### src/rtl/rf_write_arbiter.sv
// Round-robin arbiter sharing the RegisterFile write port between ALU and load
// writeback, with a per-register pending-write scoreboard for decode hazards.
module rf_write_arbiter #(
    parameter int unsigned DATA_W   = 16,
    parameter int unsigned ADDR_W   = 4,
    parameter int unsigned NUM_REGS = 16,
    parameter int unsigned ZERO_REG = 1
) (
    input  logic                clk,
    input  logic                rst,
    input  logic                req0_valid,
    input  logic [ADDR_W-1:0]   req0_reg,
    input  logic [DATA_W-1:0]   req0_data,
    output logic                req0_ready,
    input  logic                req1_valid,
    input  logic [ADDR_W-1:0]   req1_reg,
    input  logic [DATA_W-1:0]   req1_data,
    output logic                req1_ready,
    input  logic                claim_valid,
    input  logic [ADDR_W-1:0]   claim_reg,
    input  logic [ADDR_W-1:0]   rd_reg1,
    input  logic [ADDR_W-1:0]   rd_reg2,
    output logic                rd_busy1,
    output logic                rd_busy2,
    output logic [NUM_REGS-1:0] busy_vec,
    output logic                rf_WriteReg,
    output logic [ADDR_W-1:0]   rf_DstReg,
    output logic [DATA_W-1:0]   rf_DstData
);

    typedef enum logic {
        PRI0 = 1'b0,
        PRI1 = 1'b1
    } state_t;

    state_t              r_state;
    logic                w_gnt0;
    logic                w_gnt1;
    logic [ADDR_W-1:0]   w_win_reg;
    logic [DATA_W-1:0]   w_win_data;
    logic                w_win_zero;
    logic                w_claim_ok;
    logic [NUM_REGS-1:0] w_busy_next;

    // Grant logic: tie broken by the pointer, lone requester always wins.
    always_comb begin
        w_gnt0 = 1'b0;
        w_gnt1 = 1'b0;
        if (rst) begin
            w_gnt0 = req0_valid && (!req1_valid || (r_state == PRI0));
            w_gnt1 = req1_valid && (!req0_valid || (r_state == PRI1));
        end
    end

    assign req0_ready = w_gnt0;
    assign req1_ready = w_gnt1;

    always_comb begin
        w_win_reg  = req0_reg;
        w_win_data = req0_data;
        if (w_gnt1) begin
            w_win_reg  = req1_reg;
            w_win_data = req1_data;
        end
    end

    // Register 0 writes are accepted but never reach the RegisterFile.
    assign w_win_zero = (ZERO_REG != 0) && (w_win_reg == '0);
    assign w_claim_ok = claim_valid && !((ZERO_REG != 0) && (claim_reg == '0));

    // Clear on RF commit first so a same-edge claim of that register wins.
    always_comb begin
        w_busy_next = busy_vec;
        if (rf_WriteReg) begin
            w_busy_next[rf_DstReg] = 1'b0;
        end
        if (w_claim_ok) begin
            w_busy_next[claim_reg] = 1'b1;
        end
    end

    always_ff @(posedge clk) begin
        if (!rst) begin
            r_state     <= PRI0;
            rf_WriteReg <= 1'b0;
            rf_DstReg   <= '0;
            rf_DstData  <= '0;
            busy_vec    <= '0;
        end else begin
            busy_vec <= w_busy_next;
            if (w_gnt0) begin
                r_state <= PRI1;
            end else if (w_gnt1) begin
                r_state <= PRI0;
            end
            if (w_gnt0 || w_gnt1) begin
                rf_WriteReg <= !w_win_zero;
                rf_DstReg   <= w_win_reg;
                rf_DstData  <= w_win_data;
            end else begin
                rf_WriteReg <= 1'b0;
            end
        end
    end

    assign rd_busy1 = rst && busy_vec[rd_reg1];
    assign rd_busy2 = rst && busy_vec[rd_reg2];

endmodule

### config.mk
export PLATFORM = ihp-sg13g2
export DESIGN_NAME = rf_write_arbiter
export DESIGN_NICKNAME = d
export VERILOG_FILES = /design/src/rtl/rf_write_arbiter.sv
export SDC_FILE = /design/constraint.sdc
export NUM_CORES = 1
export LEC_CHECK = 0
export ABC_AREA = 1
export BUFFER_PORTS_ARGS = -buffer_cell sg13g2_buf_4
export CORE_ASPECT_RATIO = 1.1
export CORE_UTILIZATION = 47
export DETAILED_ROUTE_END_ITERATION = 12
export PLACE_DENSITY = 0.75
export SYNTH_ARGS = -nofsm -noshare
export SYNTH_HDL_FRONTEND = slang
export SYNTH_SLANG_ARGS = --single-unit
### constraint.sdc
create_clock -name clk -period 0.9 [get_ports clk]
set_input_delay 0.09 -clock clk [delete_from_list [all_inputs] [get_ports clk]]
set_output_delay 0.09 -clock clk [all_outputs]
set_load 0.1 [all_outputs]
==> results.toml, run 1 <==
[yosys]
synth_comb_area_leader = "simple AND/OR/NAND/NOR gates"
synthMuxAreaShare = 0
syn_inst = 331
synthSimpleGateAreaFrac = 0.292
synth_xor_area_frac = 0
yosysWarnings = 1
synth-seq-cells = 38
syn_area_sq_mm = 0.00441
ys_types = 21
seq_area_frac_synth = 0.422
synth_compound_area_frac = 0.178
syn_area_per_cell_sq_um = 13.3

[clocking]
clockRootBuffer = "buf_4"
cts-buffers-inserted = 9
cts_hold_buffers = 0
cts.sinks = 38
clk_pin_slew_ps = 50
clk_latency_ps = 220
cts_max_level = 3
cts_tree = "built"
cts_buffer_depth = 2

[floorplan]
die_w_um = 127
die_area_sq_mm = 0.0174
taps = 0
core_sq_mm = 0.00901
boundaryPins = 98
die_y_um = 137
rows = 26
start_util = 0.490

[drt]
finalWirelength_um = 12000
wl_per_cell_um = 22.7
wl_metal4_um = 645
drt_iter0_drc = 159
wl_metal2_um = 6460
via_count = 2746
antenna_left = 0
wl_metal3_um = 4910
drcViolationCount = 0
highest_layer = "Metal4"
vias_per_cell = 5.20
dr.pass1.iters = 4

[final_layout]
antenna_cells = 0
drive_gt1_frac = 0.441
area_delta_synth_final_pct = 63.7
nets = 581

[sta]
final_hold_viol_count = 0
tightest_slew_ps = 280
final_max_slew_viol_count = 0
rsz0062_at_grt = "yes"
setup_tns_ps = -2310
drv_fanout = 0
fmax_mhz = 933
setup_viol_count_final = 25
slew_headroom = 0.888
period_share = 1.19
setup_slack_ps = -172
period_needed_ps = 1070
skew_ps = 4.54

[global_routing]
grtUsageTotal = 0.0951
grt_pass1_wl_um = 18100
grt_pass1_vias = 2778
antenna_found_initial = 0
grt_start_max_net_pins = 9
gr-total-overflow = 0

[min_path]
hold_path_class = "in2reg"

[setup_path]
ff2ff_setup_slack_ps = -110
crit_path_max_fanout = 3
critical_path_class = "reg2out"
startpoint_type = "flip-flop"
cp-end-kind = "output port"
arrival_ps = 980
required_ps = 810

[status]
violations = "negative setup slack"
outcome = "finished, violations left"

[power]
vdd.ir_drop.worst_mv = 9.23
netSwitchingFraction = 0.261
p_switching_w = 0.00117
p_clk_frac = 0.190
p_leak_nw = 181
p_per_area_mw_per_mm2 = 620
total_power_w = 0.00448
seqPwrFrac = 0.546
p_comb_frac = 0.264
intPower_w = 0.00331

[place]
gp_congestion = 0.555
io_buffer_count = 97
dp_hpwl_um = 9360

[job]
maxCapViolCount = 0
-- area by class of cell --
cell class	instances	area, sq um
Clock inverter	2	10.9
Fill cell	374	1790
Inverter	45	296
Clock buffer	13	160
Sequential cell	38	1900
Multi-Input combinational cell	234	2240
Timing Repair Buffer	158	2340
Tie cell	38	276
-- layout by cell type, fill, tap and decap left out, types with 12 or more instances in the layout --
cell and n:
buf_4 104, nand3_1 30, nor2_1 13, nand2_2 12, o21ai_1 18, dfrbpq_1 16
nand2_1 72, tiehi 38, nor2_2 18, inv_1 33, dfrbpq_2 22, a21oi_2 34
buf_1 40, a21oi_1 16
-- logic make-up after synthesis --
kind of cell / count (synthesis)
AOI/OAI and AO/OA: 74
buffers and inverters: 58
DFF: 38
other: 1
and+or+nand+nor: 160
-- metrics by stage --
step                       util  setup WS, ps  std cells  hold WS [ps]  instance area, sq um
after floorplan               -          -260        368           177                  4780
after global placement    0.711         -3.09        490           263                  6410
after detailed placement  0.711         -38.0        490           273                  6410
after CTS                 0.787          -137        523          61.2                  7090
after global routing      0.802          -247        528          60.4                  7220
final                     0.802          -172        528          70.5                  7220
-- synth_stat cells (all sizes together) --
library cell,number,area share
nand2,84,0.14
a21oi,50,0.13
inv,45,0.055
dfrbpq,38,0.42
nor2,31,0.059
nand3,30,0.062
o21ai,18,0.037
buf,13,0.051
a22oi,6,0.015
nor3,6,0.012
nand2b,4,0.0082
nand4,3,0.0074
nor2b,2,0.0041
tiehi,1,0.0016
-- routing by layer --
layer / track usage / vias up
Metal1: - / 1467
Metal2: 0.255 / 1191
Metal3: 0.137 / 88
Metal4: 0.00390 / 0
Metal5: 0 / -
-- sequential cells by signal, summed over array words and instances, names as in the netlist --
signal	flops
rf_WriteReg	1
busy_vec	16
r_state	1
rf_DstData	16
rf_DstReg	4
-- path summary, 6_finish.rpt --
kind / from / to / cells past startpoint
max: busy_vec[10] / rd_busy1 / 7
min reg2reg: rf_DstData[8] / rf_DstData[8] / 2
max reg2reg: r_state / rf_DstReg[2] / 10
min: claim_valid / busy_vec[2] / 3
-- timing repair --
item / 4_1_cts / 5_1_grt
pin swaps: 17 / 12
resized for setup: 46 / 22
setup buffers: 18 / 6
setup endpoints to repair: 25 / 26
-- critical path: stages, from the launching register on --
cell and delay [ps]:
dfrbpq_2 200, inv_2 40, nand2_1 30, nand3_1 100, nand3_1 50, nand3_1 110, a21oi_2 110, buf_8 120
-- power groups by stage --
stage	registers, W	clock network, W	logic, W
after floorplan	0.00273	0	0.000379
after global routing	0.00245	0.000943	0.00126
after global placement	0.00247	0	0.00101
after CTS	0.00244	0.000871	0.00114
after detailed placement	0.00247	0	0.00102
final	0.00244	0.000850	0.00118
(Power assumes the default switching activity.)
==> inputs of run 2 (changes only) <==
- GPL_TIMING_DRIVEN: not set -> 0
- SLEW_MARGIN: not set -> 20
==> run 2 against run 1 <==
The flow still finishes with violations (negative setup slack); total power rose by 3.4%; first-iteration DRC count rose by 43%; sequential cell count did not move; clock power fell by 0.5%; core utilization rose by 4.7 points; combinational power rose by 13%; setup slack got worse by 32 ps; register-to-register slack got worse by 90 ps; final cell count rose by 0.95%; wire length rose by 15%; via count rose by 6.2%; maximum frequency fell by 2.9%; critical path type is now reg2reg; highest routed layer unchanged.
==> results.toml, run 2 (same netlist as run 1, synthesis figures left out) <==
[status]
outcome = "finished, violations left"
violations = "negative setup slack"

[global_routing]
grt_pass1_wl_um = 19500
grtUsageTotal = 0.104
antenna_found_initial = 0
grt_pass1_vias = 2957
gr-total-overflow = 0
grt_start_max_net_pins = 9

[setup_path]
r2r-start = "r_state"
arrival_ps = 1210
cp-end-kind = "flip-flop"
startpoint_type = "flip-flop"
required_ps = 1010
critical_path_class = "reg2reg"
crit_path_max_fanout = 8
setup.worst_path.start = "r_state"
ff2ff_setup_slack_ps = -200

[drt]
dr.pass1.iters = 4
antenna_left = 0
via_count = 2915
drcViolationCount = 0
finalWirelength_um = 13800
wl_per_cell_um = 25.8
vias_per_cell = 5.47
drt_iter0_drc = 228

[sta]
final_max_slew_viol_count = 0
setup_slack_ps = -203
setup_viol_count_final = 25
rsz0062_at_grt = "yes"
slew_headroom = 0.863
setup_tns_ps = -4020
period_share = 1.23
tightest_slew_ps = 344
final_hold_viol_count = 0
holdWs_ps = 47.9
skew_ps = 13.5
period_needed_ps = 1100
fmax_mhz = 906
drv_fanout = 0

[clocking]
cts-buffers-inserted = 9
clk_pin_slew_ps = 50
clockRootBuffer = "buf_4"
cts_buffer_depth = 2
cts_max_level = 3
cts_hold_buffers = 0
cts.sinks = 38
cts_tree = "built"
clk_latency_ps = 240

[final_layout]
mostFrequentLayoutCells = "buf_4 (103), nand2_1 (47), buf_1 (39)"
reg.largest.list = "busy_vec x16, rf_DstData x16, rf_DstReg x4"
area_delta_synth_final_pct = 73.3
drive_gt1_frac = 0.505
fill_cells = 327
nets = 586
antenna_cells = 0
stdcell_area_sq_mm = 0.00765
final_cells = 533
final_common_cell = "buf_4"

[place]
io_buffer_count = 95
gp_congestion = 0.562
dp_hpwl_um = 9430
placed_cell_area_sq_mm = 0.00624
place_inst = 475

[floorplan]
rows = 26
die_area_sq_mm = 0.0174
die_y_um = 137
die_w_um = 127
taps = 0
core_sq_mm = 0.00901
boundaryPins = 98
start_util = 0.490

[min_path]
hold_path_class = "in2reg"
min_from = "rst"

[power]
p_leak_nw = 172
vdd.ir_drop.worst_mv = 11.9
p_per_area_mw_per_mm2 = 605
total_power_w = 0.00463

[job]
maxCapViolCount = 0
-- run 2: changes by cell type in the layout (fill, tap and decap cells not counted), moves of 4 or more --
| cell | before | now |
|---|---|---|
| buf_16 | 9 | 16 |
| inv_1 | 33 | 29 |
| inv_2 | 9 | 14 |
| nand2_1 | 72 | 47 |
| nand2_2 | 12 | 37 |
-- run 2: per-layer routing --
metal   routed length (um)  global-route usage  vias up
Metal1                   -                   -     1470
Metal2                7320               0.282     1322
Metal3                5580               0.147      123
Metal4                 868             0.00390        0
Metal5                   0                   0        -
-- run 2: final cells by class --
class,count,area (sq um),area share
multi-input combinational,234,2340,0.305
clock buffer,13,160,0.0209
inverter,45,299,0.0391
tie,38,276,0.0360
timing repair buffer,152,2400,0.313
sequential,38,1900,0.249
buffer,11,269,0.0351
clock inverter,2,10.9,0.00142
-- run 2: worst paths after layout --
check                        to  cells past startpoint
setup reg to reg  rf_DstData[7]                     12
hold / removal     rf_DstReg[3]                      3
hold reg to reg     busy_vec[0]                      2
setup / recovery  rf_DstData[7]                     12
-- run 2: repair_timing --
item	4_1_cts	5_1_grt
setup endpoints to repair	25	31
resized for setup	97	35
endpoints found under the hold margin	0	0
pin swaps	40	26
setup buffers	33	18
-- run 2: power by group --
group / switching, W / total, W / internal (W)
combinational: 0.000752 / 0.00133 / 0.000580
clock: 0.000423 / 0.000846 / 0.000423
sequential: 0.0000534 / 0.00245 / 0.00240
total: 0.00123 / 0.00463 / 0.00340
-- run 2: stage by stage --
step,utilization,setup slack (ps)
detailed placement,0.693,-506
finish,0.849,-203
CTS,0.822,-168
floorplan,-,-260
global route,0.849,-275
global placement,0.683,-121
-- run 2: worst max-delay path: stages (launching register included) --
cell and delay [ps]:
dfrbpq_2 220, inv_4 40, buf_4 80, buf_8 70
nand2_2 30, nand2b_1 80, buf_8 100, buf_16 70
buf_16 70, nand2_2 40, a21oi_2 70, a21oi_2 70
nor2_2 30
==> inputs of run 3 (changes only) <==
- CORE_UTILIZATION: 47 -> 52
- PLACE_DENSITY: 0.75 -> 0.79
- clock period: 0.9 -> 1.1 ns (I/O delays scaled with it)
==> run 3 against run 2 <==
The run now ends clean; setup slack improved by 220 ps; global-route usage fell by 0.94 points; worst hold slack better by 24 ps; sequential power decreased by 19%; via count decreased by 7.1%.
==> results.toml, run 3 (same netlist as run 1, synthesis figures left out) <==
[sta]
period_needed_ps = 1080
fmax_mhz = 924
final_max_slew_viol_count = 0
setup_viol_count_final = 0
tightest_slew_ps = 309
slew_headroom = 0.877
skew_ps = 7.45
period_share = 0.984
drv_fanout = 0
final_hold_viol_count = 0
setup_slack_ps = 17.5
rsz0062_at_grt = "yes"

[drt]
drcViolationCount = 0
wl_per_cell_um = 21.8
drt_iter0_drc = 178
finalWirelength_um = 11100
dr.pass1.iters = 4
antenna_left = 0
via_count = 2707
vias_per_cell = 5.34

[setup_path]
path_cells = "nor2_2 -> nor2b_1 -> nand2_1 -> nand3_1 -> nand3_1 -> a21oi_2 -> buf_8"
cp_slowest_cell = "dfrbpq_2"
ff2ff_setup_slack_ps = 50
critPathMaxStageDelay_ps = 210
r2r-start = "r_state"
crit_path_max_fanout = 4
timing.rr.end = "rf_DstReg[0]"
cp-end-kind = "output port"
critical_path_class = "reg2out"
arrival_ps = 970
cp_common_cell = "nand3_1"
required_ps = 990
r2r_cells = 9
startpoint_type = "flip-flop"

[min_path]
hold_depth = 3
worstHoldEndpoint = "rf_DstReg[3]"
min_from = "rst"
hold_path_class = "in2reg"

[power]
p_comb_frac = 0.244
total_power_w = 0.00352
p_leak_nw = 165
netSwitchingFraction = 0.250
p_per_area_mw_per_mm2 = 530
p_switching_w = 0.000882
vdd.ir_drop.worst_mv = 12.4
intPower_w = 0.00264
p_clk_frac = 0.190
seqPwrFrac = 0.566

[clocking]
clockRootBuffer = "buf_4"
clk_latency_ps = 220
cts_buffer_depth = 2
cts_tree = "built"
cts-buffers-inserted = 9
clk_pin_slew_ps = 40
cts_hold_buffers = 0
cts.sinks = 38
cts_max_level = 3

[floorplan]
rows = 25
die_y_um = 132
start_util = 0.535
die_w_um = 123
core_sq_mm = 0.00826
taps = 0
boundaryPins = 98
die_area_sq_mm = 0.0162

[global_routing]
grtUsageTotal = 0.0943
grt_start_max_net_pins = 9
grt_pass1_wl_um = 17200
grtUsagemetal2 = 0.254
grt_use_metal3 = 0.137
grt_pass1_vias = 2674
gr-total-overflow = 0
grt.busiest_layer = "Metal2"
antenna_found_initial = 0
grtUsagemetal4 = 0.00234

[final_layout]
final_common_cell = "buf_4"
area_delta_synth_final_pct = 50.5
drive_gt1_frac = 0.377
nets = 559
stdcell_area_sq_mm = 0.00664
reg.largest.list = "busy_vec x16, rf_DstData x16, rf_DstReg x4"
final_cells = 507
fill_cells = 324
mostFrequentLayoutCells = "buf_4 (106), nand2_1 (80), tiehi (38)"
antenna_cells = 0

[place]
dp_hpwl_um = 9150
io_buffer_count = 95
placed_cell_area_sq_mm = 0.00621
gp_congestion = 0.541
dpl_worst_slack_ps = -393
place_inst = 475

[job]
maxCapViolCount = 0

[status]
outcome = "finished, final reports clean"
==> run 3: cell count changes in the layout (fill, tap and decap cells not counted), sizes merged <==
cell  previous run  this run
buf            176       150
==> run 3: layer usage <==
metal   vias up  wire length [um]
Metal1     1413                 -
Metal5        -                 0
Metal4        0               541
Metal2     1200              5930
Metal3       94              4590
==> run 3: critical path: cells and delay by family, from the launching register on <==
kind	cells	cell delay (ps)
flops	1	210
simple gates	5	310
buf+inv	1	130
compound gates	1	100
==> run 3: final cells by class <==
type | instances | area [sq um] | area share
Clock inverter | 2 | 10.9 | 0.00164
Sequential cell | 38 | 1890 | 0.285
Timing Repair Buffer | 123 | 1680 | 0.253
Clock buffer | 14 | 167 | 0.0251
Multi-Input combinational cell | 234 | 2110 | 0.317
Inverter | 45 | 269 | 0.0404
Buffer | 13 | 241 | 0.0363
Tie cell | 38 | 276 | 0.0415
==> run 3: power by group through the flow <==
stage	Sequential, W	Clock (W)	Combinational [W]
after floorplan	0.00223	0	0.000309
after global placement	0.00201	0	0.000790
after detailed placement	0.00202	0	0.000813
after CTS	0.00199	0.000689	0.000839
after global routing	0.00200	0.000748	0.000912
final	0.00199	0.000669	0.000858
==> run 3: metrics by stage <==
stage                     setup TNS (ps)  hold WS (ps)  utilization
after floorplan                     -896           197            -
after global placement                 0           295        0.742
after detailed placement           -5630           299        0.753
after CTS                              0          61.2        0.785
after global routing                -127          53.5        0.805
final                                  0          71.8        0.805
==> run 3: timing repair <==
action	4_1_cts	5_1_grt
setup buffers	2	14
setup endpoints to repair	21	20
pin swaps	2	16
resized for setup	19	12
==> run 3: worst max-delay path by stage <==
stage / startpoint / end / slack, ps / depth (start not counted)
finish: busy_vec[8] / rd_busy2 / 20 / 7
CTS: r_state / rf_DstReg[0] / 3 / 9
detailed placement: r_state / rf_DstData[7] / -390 / 10
global placement: rd_reg2[2] / rd_busy2 / 70 / 8
floorplan: r_state / rf_DstData[10] / -60 / 9
global route: busy_vec[6] / rd_busy1 / -70 / 7
